**config.mk**
```make
export PLATFORM = ihp-sg13g2
export DESIGN_NAME = antirrebote_botones
export DESIGN_NICKNAME = d
export VERILOG_FILES = /design/src/rtl/antirrebote_botones.sv
export SDC_FILE = /design/constraint.sdc
export NUM_CORES = 1
export LEC_CHECK = 0
export ABC_CLOCK_PERIOD_IN_PS = 1600
export BUFFER_PORTS_ARGS = -buffer_cell sg13g2_buf_2
export CORE_ASPECT_RATIO = 0.8
export CORE_MARGIN = 25
export CORE_UTILIZATION = 35
export CTS_CLUSTER_DIAMETER = 100
export DETAILED_ROUTE_END_ITERATION = 10
export HOLD_SLACK_MARGIN = 0.03
export PLACE_DENSITY = 0.58
export SYNTH_ARGS = -nofsm -noshare
export SYNTH_HDL_FRONTEND = slang
export SYNTH_SLANG_ARGS = --single-unit
export TNS_END_PERCENT = 10
```
**constraint.sdc**
```tcl
create_clock -name clk -period 1.6 [get_ports clk]
set_input_delay 0.32 -clock clk [delete_from_list [all_inputs] [get_ports clk]]
set_output_delay 0.32 -clock clk [all_outputs]
set_load 0.02 [all_outputs]
```
**src/rtl/antirrebote_botones.sv**
```systemverilog
// Up/down push-button conditioner: 2-flop sync, debounce, press pulse and
// hold-to-repeat per button, with cross-button conflict and enable gating.

module antirrebote_canal #(
  parameter int DEBOUNCE_CYC = 1000000,
  parameter int REPEAT_DELAY = 50000000,
  parameter int REPEAT_RATE  = 10000000,
  parameter int CNT_W        = 26
) (
  input  logic clk,
  input  logic rst,
  input  logic raw_i,
  input  logic blk_i,
  output logic estado_o,
  output logic pulso_o
);
  typedef enum logic [1:0] {SUELTO, ESPERA, REPITE} est_e;

  localparam logic [CNT_W-1:0] DB_LAST    = CNT_W'(DEBOUNCE_CYC - 1);
  localparam logic [CNT_W-1:0] DELAY_LAST = CNT_W'(REPEAT_DELAY - 1);
  localparam logic [CNT_W-1:0] RATE_LAST  = CNT_W'(REPEAT_RATE - 1);

  logic             s1_q, s2_q;
  logic             estado_q, estado_d;
  logic [CNT_W-1:0] db_cnt_q, db_cnt_d;
  logic [CNT_W-1:0] rep_cnt_q;
  logic             pulso_q;
  est_e             st_q;

  always_comb begin
    db_cnt_d = db_cnt_q;
    estado_d = estado_q;
    if (s2_q == estado_q) begin
      db_cnt_d = '0;
    end else if (db_cnt_q == DB_LAST) begin
      db_cnt_d = '0;
      estado_d = ~estado_q;
    end else begin
      db_cnt_d = db_cnt_q + CNT_W'(1);
    end
  end

  always_ff @(posedge clk or negedge rst) begin
    if (!rst) begin
      s1_q     <= 1'b0;
      s2_q     <= 1'b0;
      estado_q <= 1'b0;
      db_cnt_q <= '0;
    end else begin
      s1_q     <= raw_i;
      s2_q     <= s1_q;
      estado_q <= estado_d;
      db_cnt_q <= db_cnt_d;
    end
  end

  // A release always wins over a due repeat, so no pulse is emitted on release.
  always_ff @(posedge clk or negedge rst) begin
    if (!rst) begin
      st_q      <= SUELTO;
      rep_cnt_q <= '0;
      pulso_q   <= 1'b0;
    end else begin
      pulso_q <= 1'b0;
      case (st_q)
        SUELTO: if (estado_q) begin
          st_q      <= ESPERA;
          rep_cnt_q <= DELAY_LAST;
          pulso_q   <= ~blk_i;
        end
        ESPERA, REPITE: begin
          if (!estado_q) begin
            st_q      <= SUELTO;
            rep_cnt_q <= '0;
          end else if (rep_cnt_q == '0) begin
            st_q      <= REPITE;
            rep_cnt_q <= RATE_LAST;
            pulso_q   <= ~blk_i;
          end else begin
            rep_cnt_q <= rep_cnt_q - CNT_W'(1);
          end
        end
        default: begin
          st_q      <= SUELTO;
          rep_cnt_q <= '0;
        end
      endcase
    end
  end

  assign estado_o = estado_q;
  assign pulso_o  = pulso_q;
endmodule

module antirrebote_botones #(
  parameter int DEBOUNCE_CYC = 1000000,
  parameter int REPEAT_DELAY = 50000000,
  parameter int REPEAT_RATE  = 10000000,
  parameter int CNT_W        = 26
) (
  input  logic       clk,
  input  logic       rst,
  input  logic       ENi,
  input  logic [1:0] botones_raw,
  output logic [1:0] botones,
  output logic [1:0] estado
);
  logic [1:0] estado_w, pulso_w;
  logic       blk;

  // Both held, or output disabled: FSMs keep running but nothing is emitted.
  assign blk = (&estado_w) | ~ENi;

  for (genvar g = 0; g < 2; g++) begin : g_btn
    antirrebote_canal #(
      .DEBOUNCE_CYC(DEBOUNCE_CYC),
      .REPEAT_DELAY(REPEAT_DELAY),
      .REPEAT_RATE (REPEAT_RATE),
      .CNT_W       (CNT_W)
    ) u_canal (
      .clk     (clk),
      .rst     (rst),
      .raw_i   (botones_raw[g]),
      .blk_i   (blk),
      .estado_o(estado_w[g]),
      .pulso_o (pulso_w[g])
    );
  end

  assign botones = pulso_w;
  assign estado  = estado_w;
endmodule
```
==> results of run 1 <==
[metal layers]
| layer | global-route usage | vias up | share of wire |
|---|---|---|---|
| Metal5 | 0 | - | 0.00045 |
| Metal4 | 0 | 2 | 0.018 |
| Metal3 | 0.08557 | 105 | 0.47 |
| Metal2 | 0.1186 | 2484 | 0.51 |
| Metal1 | - | 2733 | - |
[area by class of cell]
type,count,area share
Sequential cell,116,0.4305
Multi-Input combinational cell,500,0.3881
Clock buffer,49,0.1139
Timing Repair Buffer,74,0.04522
Inverter,42,0.01732
Clock inverter,12,0.004948
[critical path, cell delays in order (launching register included)]
cell and delay [ns]:
sg13g2_dfrbpq_1 0.23, sg13g2_nand4_1 0.23, sg13g2_nor4_2 0.28, sg13g2_buf_1 0.22, sg13g2_nand4_1 0.18, sg13g2_xor2_1 0.13
sg13g2_nor2_1 0.06
[synth_stat cells, drive strengths merged (7+ instances only)]
cell type / instances
dfrbpq: 116
nor2: 78
buf: 60
o21ai: 58
nand2: 48
nand3: 47
inv: 42
nand4: 36
xor2: 31
nor3: 28
xnor2: 27
nor4: 24
a21oi: 21
a22oi: 20
a21o: 13
or3: 10
and2: 9
or4: 9
and4: 7
nor2b: 7
or2: 7
[where the power goes]
part | total (W) | switching [W] | internal (W)
logic | 0.0000862 | 0.0000594 | 0.0000266
registers | 0.00396 | 0.0000110 | 0.00394
clock network | 0.00414 | 0.00116 | 0.00298
total | 0.00818 | 0.00123 | 0.00695
[how the worst max path moves through the flow]
stage / start / slack, ns / cells after the start / endpoint
after floorplan: g_btn[0].u_canal.rep_cnt_q[13]$_DFFE_PN0P_ / 0.40 / 6 / g_btn[0].u_canal.rep_cnt_q[24]$_DFFE_PN0P_
after global placement: g_btn[1].u_canal.db_cnt_q[0]$_DFF_PN0_ / 0.22 / 6 / g_btn[1].u_canal.db_cnt_q[17]$_DFF_PN0_
after detailed placement: g_btn[1].u_canal.db_cnt_q[0]$_DFF_PN0_ / 0.16 / 6 / g_btn[1].u_canal.db_cnt_q[17]$_DFF_PN0_
after CTS: g_btn[1].u_canal.db_cnt_q[0]$_DFF_PN0_ / 0.15 / 6 / g_btn[1].u_canal.db_cnt_q[17]$_DFF_PN0_
after global routing: g_btn[1].u_canal.db_cnt_q[0]$_DFF_PN0_ / 0.02 / 6 / g_btn[1].u_canal.db_cnt_q[18]$_DFF_PN0_
final: g_btn[1].u_canal.db_cnt_q[0]$_DFF_PN0_ / 0.14 / 6 / g_btn[1].u_canal.db_cnt_q[17]$_DFF_PN0_
[logic make-up (layout without fill, tap and decap cells)]
logic type      Yosys count  in the layout
buf+inv                 102            177
compound gates          115            115
mux                       4              4
simple gates            323            323
flops                   116            116
xor+xnor                 58             58
[through the flow]
step           instances  area, um2    util
2_1_floorplan        718      11650       -
3_3_place_gp         730      11600  0.3590
3_5_place_dp         730      11600  0.3590
4_1_cts              792      13190  0.4081
5_1_grt              793      13200  0.4086
6_report             793      13200  0.4086
[state kept, by name (all words and copies together) (netlist names)]
name and count:
g_btn.u_canal.db_cnt_q 52, g_btn.u_canal.rep_cnt_q 52, g_btn.u_canal.st_q 4, g_btn.u_canal.estado_o 2, g_btn.u_canal.pulso_o 2, g_btn.u_canal.s1_q 2, g_btn.u_canal.s2_q 2
==> run_summary.xml, run 1 <==
<?xml version="1.0" encoding="UTF-8"?>
<metrics>
  <group name="status">
    <metric name="outcome" unit="">finished, violations left</metric>
    <metric name="violations" unit="">max-fanout violations</metric>
  </group>
  <group name="finish">
    <metric name="mostFrequentLayoutCell" unit="">sg13g2_dfrbpq_1</metric>
    <metric name="multiInputGateArea" unit="mm2">0.005124</metric>
    <metric name="synthToLayoutAreaGrowth" unit="%">13.30</metric>
    <metric name="num-fill-cells" unit="">1957</metric>
    <metric name="final_nets" unit="">788</metric>
    <metric name="fraction_of_final_layout_cells_with_drive_strength_greater_than_1" unit="">0.09332</metric>
    <metric name="antenna_cells" unit="">0</metric>
    <metric name="commonest_non_fill_non_tap_cells_in_the_layout" unit="">116 x sg13g2_dfrbpq_1, 77 x sg13g2_nor2_1, 60 x sg13g2_buf_1</metric>
    <metric name="ff_latch_area" unit="mm2">0.005683</metric>
  </group>
  <group name="yosys">
    <metric name="ys_types" unit="">34</metric>
    <metric name="yosys_warnings" unit="">1</metric>
    <metric name="yosys_register_bits" unit="">116</metric>
    <metric name="yosys-mux-area-fraction" unit="">0.006229</metric>
    <metric name="synth_largest_type_area_fraction" unit="">0.4877</metric>
    <metric name="synth_area_leaders" unit="">sg13g2_dfrbpq_1 49%, sg13g2_nor2_1 4.8%, sg13g2_o21ai_1 4.5%</metric>
    <metric name="synthesis.instances" unit="">718</metric>
    <metric name="synth_comb_area_leader" unit="">simple AND/OR/NAND/NOR gates</metric>
    <metric name="mappedNetlistArea" unit="mm2">0.01165</metric>
    <metric name="synth.largest_area_cell" unit="">sg13g2_dfrbpq_1</metric>
    <metric name="syn_area_per_cell" unit="um2">16.23</metric>
    <metric name="synthXorXnorAreaFrac" unit="">0.07226</metric>
    <metric name="dominant_register_cell_in_the_synthesized_netlist" unit="">sg13g2_dfrbpq_1</metric>
    <metric name="synth_compound_gate_area_share" unit="">0.09851</metric>
    <metric name="yosysSeqAreaShare" unit="">0.4877</metric>
    <metric name="synth_simple_gate_area_share" unit="">0.2627</metric>
    <metric name="mappedNetlistNets" unit="">723</metric>
  </group>
  <group name="clock_network">
    <metric name="cts.clk_slew.worst_paths" unit="ns">0.02</metric>
    <metric name="post-cts-setup-buffer-count" unit="">0</metric>
    <metric name="cts_tree" unit="">done</metric>
    <metric name="post_cts_repair_resize_count" unit="">0</metric>
    <metric name="cts_buffers" unit="">49</metric>
    <metric name="insertion_delay" unit="ns">0.37</metric>
    <metric name="clock_sinks" unit="">116</metric>
    <metric name="htree_levels" unit="">5</metric>
    <metric name="clock-root-buffer" unit="">sg13g2_buf_8</metric>
    <metric name="postCtsHoldBufs" unit="">1</metric>
    <metric name="deepest_clock_path_buffer_count" unit="">3</metric>
  </group>
  <group name="pwr">
    <metric name="vdd.ir_drop.worst" unit="V">0.006243</metric>
    <metric name="design_power_total" unit="W">0.008177</metric>
    <metric name="total_leakage_power" unit="nW">1278</metric>
    <metric name="power.density_cell_area" unit="mW/mm2">619.4</metric>
  </group>
  <group name="drt">
    <metric name="drt_iter0_drc" unit="">263</metric>
    <metric name="router_iterations_before_antenna_repair" unit="">4</metric>
    <metric name="vias_per_cell" unit="">6.714</metric>
    <metric name="routed_wirelength" unit="um">19790</metric>
    <metric name="drt_drc_violations_left" unit="">0</metric>
    <metric name="routedLengthmetal2" unit="um">10150</metric>
    <metric name="wl_per_cell" unit="um">24.96</metric>
    <metric name="routed-via-count" unit="">5324</metric>
    <metric name="routed-wl-metal3" unit="um">9278</metric>
    <metric name="metal4_wirelength" unit="um">349</metric>
    <metric name="antenna_violating_nets_post_route" unit="">0</metric>
  </group>
  <group name="worst_hold_path">
    <metric name="worstHoldEndpoint" unit="">g_btn[1].u_canal.pulso_o$_DFF_PN0_</metric>
    <metric name="hold_path_depth" unit="">3</metric>
    <metric name="holdCritStartpoint" unit="">ENi</metric>
    <metric name="min_path_type" unit="">input port to flip-flop</metric>
  </group>
  <group name="placement">
    <metric name="dp_slack" unit="ns">0.1601</metric>
    <metric name="port-buffer-count" unit="">8</metric>
    <metric name="gp_congestion" unit="">0.4635</metric>
    <metric name="detailed_place_hpwl" unit="um">14190</metric>
  </group>
  <group name="critical_path">
    <metric name="critPathArrivalTime" unit="ns">1.69</metric>
    <metric name="critPathRequiredTime" unit="ns">1.84</metric>
    <metric name="sort_of_element_at_the_end_of_the_critical_path" unit="">flip-flop</metric>
    <metric name="timing.critical_path.fanout_max" unit="">8</metric>
    <metric name="critical_register_to_register_path_endpoint" unit="">g_btn[1].u_canal.db_cnt_q[17]$_DFF_PN0_</metric>
    <metric name="ff2ff_path_depth" unit="">6</metric>
    <metric name="worst_flop_to_flop_path_startpoint" unit="">g_btn[1].u_canal.db_cnt_q[0]$_DFF_PN0_</metric>
    <metric name="crit_path_start_kind" unit="">flip-flop</metric>
    <metric name="type_of_the_setup_path_with_the_least_slack" unit="">flip-flop to flip-flop</metric>
    <metric name="setup.reg_to_reg.worst_slack" unit="ns">0.14</metric>
  </group>
  <group name="timing">
    <metric name="report.final.setup_viol" unit="">0</metric>
    <metric name="holdWs" unit="ns">0.1364</metric>
    <metric name="grt_setup_unrepaired" unit="">no</metric>
    <metric name="fin_setup_tns" unit="ns">0</metric>
    <metric name="worst_pin_slew" unit="ns">0.3739</metric>
    <metric name="clock-skew-final" unit="ns">0.009280</metric>
    <metric name="final_period_minus_worst_setup_slack" unit="ns">1.457</metric>
    <metric name="finalHoldViolCount" unit="">0</metric>
    <metric name="timing.final.crit_share" unit="">0.9109</metric>
    <metric name="drv_fanout" unit="">1</metric>
    <metric name="timing.max_slew.rel_slack" unit="">0.8509</metric>
    <metric name="post_route_worst_setup_slack" unit="ns">0.1426</metric>
    <metric name="maxSlewViolCount" unit="">0</metric>
    <metric name="fmax" unit="MHz">686.1</metric>
  </group>
  <group name="global_routing">
    <metric name="grt_antenna_before_repair" unit="">0</metric>
    <metric name="grt_start_max_net_pins" unit="">17</metric>
    <metric name="first_global_vias" unit="">5435</metric>
    <metric name="grt_pass1_wl" unit="um">33200</metric>
    <metric name="grt_overflow" unit="">0</metric>
    <metric name="groute.usage.overall" unit="">0.05017</metric>
  </group>
  <group name="die">
    <metric name="floorplan.core_area" unit="mm2">0.03231</metric>
    <metric name="die-area" unit="mm2">0.05415</metric>
    <metric name="die_height" unit="um">213.2</metric>
    <metric name="num_rows" unit="">42</metric>
    <metric name="tapcell.inserted" unit="">0</metric>
    <metric name="pin_count" unit="">9</metric>
    <metric name="starting_density_of_the_core" unit="">0.3606</metric>
    <metric name="die_w" unit="um">254.0</metric>
  </group>
  <group name="run">
    <metric name="max_cap_viol_count" unit="">0</metric>
  </group>
</metrics>
No activity file was read; power rests on OpenSTA's default activity.
==> inputs of run 2 (changes only) <==
Settings changed: CTS_BUF_LIST set to sg13g2_buf_16.
==> run_summary.xml, run 2 (synthesis results as in run 1) <==
<?xml version="1.0" encoding="UTF-8"?>
<metrics>
  <group name="critical_path">
    <metric name="master_of_the_slowest_instance_on_the_critical_path" unit="">sg13g2_nor4_2</metric>
    <metric name="timing.critical_path.fanout_max" unit="">8</metric>
    <metric name="critPathMaxStageDelay" unit="ns">0.30</metric>
    <metric name="critical_path_buf_inv_count" unit="">1</metric>
    <metric name="worst_flop_to_flop_path_startpoint" unit="">g_btn[1].u_canal.db_cnt_q[0]$_DFF_PN0_</metric>
    <metric name="critical_register_to_register_path_endpoint" unit="">g_btn[1].u_canal.db_cnt_q[17]$_DFF_PN0_</metric>
    <metric name="critPathRequiredTime" unit="ns">1.76</metric>
    <metric name="sort_of_element_at_the_end_of_the_critical_path" unit="">flip-flop</metric>
    <metric name="cp_top_family" unit="">simple AND/OR/NAND/NOR gates</metric>
    <metric name="setup.reg_to_reg.worst_slack" unit="ns">0.10</metric>
    <metric name="type_of_the_setup_path_with_the_least_slack" unit="">flip-flop to flip-flop</metric>
    <metric name="critPathArrivalTime" unit="ns">1.65</metric>
    <metric name="critPathMostFrequentCell" unit="">sg13g2_nand4_1</metric>
    <metric name="crit_path_start_kind" unit="">flip-flop</metric>
    <metric name="crit_chain" unit="">nand4_1 -&gt; nor4_2 -&gt; buf_1 -&gt; nand4_1 -&gt; xor2_1 -&gt; nor2_1</metric>
    <metric name="ff2ff_path_depth" unit="">6</metric>
  </group>
  <group name="timing">
    <metric name="timing.max_slew.rel_slack" unit="">0.8414</metric>
    <metric name="clock-skew-final" unit="ns">0.008082</metric>
    <metric name="drv_fanout" unit="">1</metric>
    <metric name="worst_pin_slew" unit="ns">0.3978</metric>
    <metric name="grt_setup_unrepaired" unit="">no</metric>
    <metric name="fin_setup_tns" unit="ns">0</metric>
    <metric name="maxSlewViolCount" unit="">0</metric>
    <metric name="fmax" unit="MHz">668.8</metric>
    <metric name="final_period_minus_worst_setup_slack" unit="ns">1.495</metric>
    <metric name="report.final.setup_viol" unit="">0</metric>
    <metric name="finalHoldViolCount" unit="">0</metric>
    <metric name="timing.final.crit_share" unit="">0.9345</metric>
  </group>
  <group name="global_routing">
    <metric name="grt_start_max_net_pins" unit="">17</metric>
    <metric name="grt_antenna_before_repair" unit="">0</metric>
    <metric name="grt_overflow" unit="">0</metric>
    <metric name="groute.usage.overall" unit="">0.05098</metric>
    <metric name="first_global_vias" unit="">5442</metric>
    <metric name="grt_pass1_wl" unit="um">33540</metric>
  </group>
  <group name="finish">
    <metric name="synthToLayoutAreaGrowth" unit="%">19.18</metric>
    <metric name="final_nets" unit="">786</metric>
    <metric name="fraction_of_final_layout_cells_with_drive_strength_greater_than_1" unit="">0.09355</metric>
    <metric name="regs_by_ff_count" unit="">g_btn.u_canal.db_cnt_q: 52 flops, g_btn.u_canal.rep_cnt_q: 52 flops, g_btn.u_canal.st_q: 4 flops</metric>
    <metric name="mostFrequentLayoutCell" unit="">sg13g2_dfrbpq_1</metric>
    <metric name="commonest_non_fill_non_tap_cells_in_the_layout" unit="">116 x sg13g2_dfrbpq_1, 77 x sg13g2_nor2_1, 60 x sg13g2_buf_1</metric>
    <metric name="antenna_cells" unit="">0</metric>
    <metric name="stdcell_area" unit="mm2">0.01389</metric>
  </group>
  <group name="clock_network">
    <metric name="deepest_clock_path_buffer_count" unit="">3</metric>
    <metric name="post_cts_repair_resize_count" unit="">0</metric>
    <metric name="clock-root-buffer" unit="">sg13g2_buf_16</metric>
    <metric name="insertion_delay" unit="ns">0.29</metric>
    <metric name="htree_levels" unit="">5</metric>
    <metric name="post-cts-setup-buffer-count" unit="">0</metric>
    <metric name="postCtsHoldBufs" unit="">0</metric>
    <metric name="cts.clk_slew.worst_paths" unit="ns">0.02</metric>
    <metric name="cts_buffers" unit="">49</metric>
    <metric name="cts_tree" unit="">done</metric>
    <metric name="clock_sinks" unit="">116</metric>
  </group>
  <group name="worst_hold_path">
    <metric name="min_path_type" unit="">input port to flip-flop</metric>
    <metric name="holdCritStartpoint" unit="">botones_raw[1]</metric>
    <metric name="hold_path_depth" unit="">1</metric>
    <metric name="worstHoldEndpoint" unit="">g_btn[1].u_canal.s1_q$_DFF_PN0_</metric>
  </group>
  <group name="placement">
    <metric name="port-buffer-count" unit="">8</metric>
    <metric name="gp_congestion" unit="">0.4635</metric>
    <metric name="placed_cell_area" unit="mm2">0.01160</metric>
    <metric name="detailed_place_hpwl" unit="um">14190</metric>
  </group>
  <group name="pwr">
    <metric name="vdd.ir_drop.worst" unit="V">0.01663</metric>
    <metric name="power.density_cell_area" unit="mW/mm2">713.4</metric>
    <metric name="total_leakage_power" unit="nW">1256</metric>
  </group>
  <group name="drt">
    <metric name="routed-via-count" unit="">5303</metric>
    <metric name="routed_wirelength" unit="um">20040</metric>
    <metric name="router_iterations_before_antenna_repair" unit="">4</metric>
    <metric name="drt_drc_violations_left" unit="">0</metric>
    <metric name="wl_per_cell" unit="um">25.34</metric>
    <metric name="vias_per_cell" unit="">6.704</metric>
    <metric name="drt_iter0_drc" unit="">274</metric>
    <metric name="antenna_violating_nets_post_route" unit="">0</metric>
  </group>
  <group name="die">
    <metric name="tapcell.inserted" unit="">0</metric>
    <metric name="starting_density_of_the_core" unit="">0.3606</metric>
    <metric name="die-area" unit="mm2">0.05415</metric>
    <metric name="num_rows" unit="">42</metric>
    <metric name="die_height" unit="um">213.2</metric>
    <metric name="die_w" unit="um">254.0</metric>
    <metric name="floorplan.core_area" unit="mm2">0.03231</metric>
    <metric name="pin_count" unit="">9</metric>
  </group>
  <group name="status">
    <metric name="violations" unit="">max-fanout violations</metric>
    <metric name="outcome" unit="">finished, violations left</metric>
  </group>
  <group name="run">
    <metric name="max_cap_viol_count" unit="">0</metric>
  </group>
</metrics>
run 2: cell types whose count changed in the layout (fill, tap and decap cells not counted):
cell / delta
sg13g2_buf_8: -33
sg13g2_buf_16: +33
sg13g2_dlygate4sd3_1: -2
run 2: area by class of cell:
class	count	area [um2]
Multi-Input combinational cell	500	5124
Sequential cell	116	5683
Clock inverter	12	65.32
Fill cell	1902	18420
Timing Repair Buffer	72	564.3
Clock buffer	49	2223
Inverter	42	228.6
run 2: worst max path at each step:
stage | startpoint | end | slack [ns] | cells after the start
CTS | g_btn[1].u_canal.db_cnt_q[0]$_DFF_PN0_ | g_btn[1].u_canal.db_cnt_q[17]$_DFF_PN0_ | 0.12 | 6
detailed placement | g_btn[1].u_canal.db_cnt_q[0]$_DFF_PN0_ | g_btn[1].u_canal.db_cnt_q[17]$_DFF_PN0_ | 0.16 | 6
global route | g_btn[1].u_canal.db_cnt_q[0]$_DFF_PN0_ | g_btn[1].u_canal.db_cnt_q[18]$_DFF_PN0_ | 0.001 | 6
finish | g_btn[1].u_canal.db_cnt_q[0]$_DFF_PN0_ | g_btn[1].u_canal.db_cnt_q[17]$_DFF_PN0_ | 0.10 | 6
floorplan | g_btn[0].u_canal.rep_cnt_q[13]$_DFFE_PN0P_ | g_btn[0].u_canal.rep_cnt_q[24]$_DFFE_PN0P_ | 0.40 | 6
global placement | g_btn[1].u_canal.db_cnt_q[0]$_DFF_PN0_ | g_btn[1].u_canal.db_cnt_q[17]$_DFF_PN0_ | 0.22 | 6
run 2: through the flow:
step / setup slack (ns) / utilization / hold WS [ns] / total power (W) / std cells
floorplan: 0.4017 / - / 0.1836 / 0.004016 / 718
global placement: 0.2244 / 0.3590 / 0.1851 / 0.004067 / 730
detailed placement: 0.1601 / 0.3590 / 0.1848 / 0.004070 / 730
CTS: 0.1178 / 0.4298 / 0.1082 / 0.009947 / 791
global route: 0.001250 / 0.4298 / 0.09431 / 0.01012 / 791
finish: 0.1048 / 0.4298 / 0.1259 / 0.009907 / 791
run 2: routing by layer:
| layer | vias up | routed length (um) | track usage |
|---|---|---|---|
| Metal1 | 2730 | - | - |
| Metal2 | 2474 | 10200 | 0.1219 |
| Metal3 | 99 | 9395 | 0.08589 |
| Metal4 | 0 | 441 | 0 |
| Metal5 | - | 0 | 0 |
run 2: worst reg2reg max path, stage delays in order, from the launching register on:
cell and delay [ns]:
sg13g2_dfrbpq_1 0.23, sg13g2_nand4_1 0.23, sg13g2_nor4_2 0.30, sg13g2_buf_1 0.23, sg13g2_nand4_1 0.18, sg13g2_xor2_1 0.13, sg13g2_nor2_1 0.07
run 2: where the power goes:
part,total [W],internal (W),switching (W)
Sequential,0.00396,0.00395,0.0000110
Combinational,0.0000835,0.0000240,0.0000594
Clock,0.00586,0.00445,0.00142
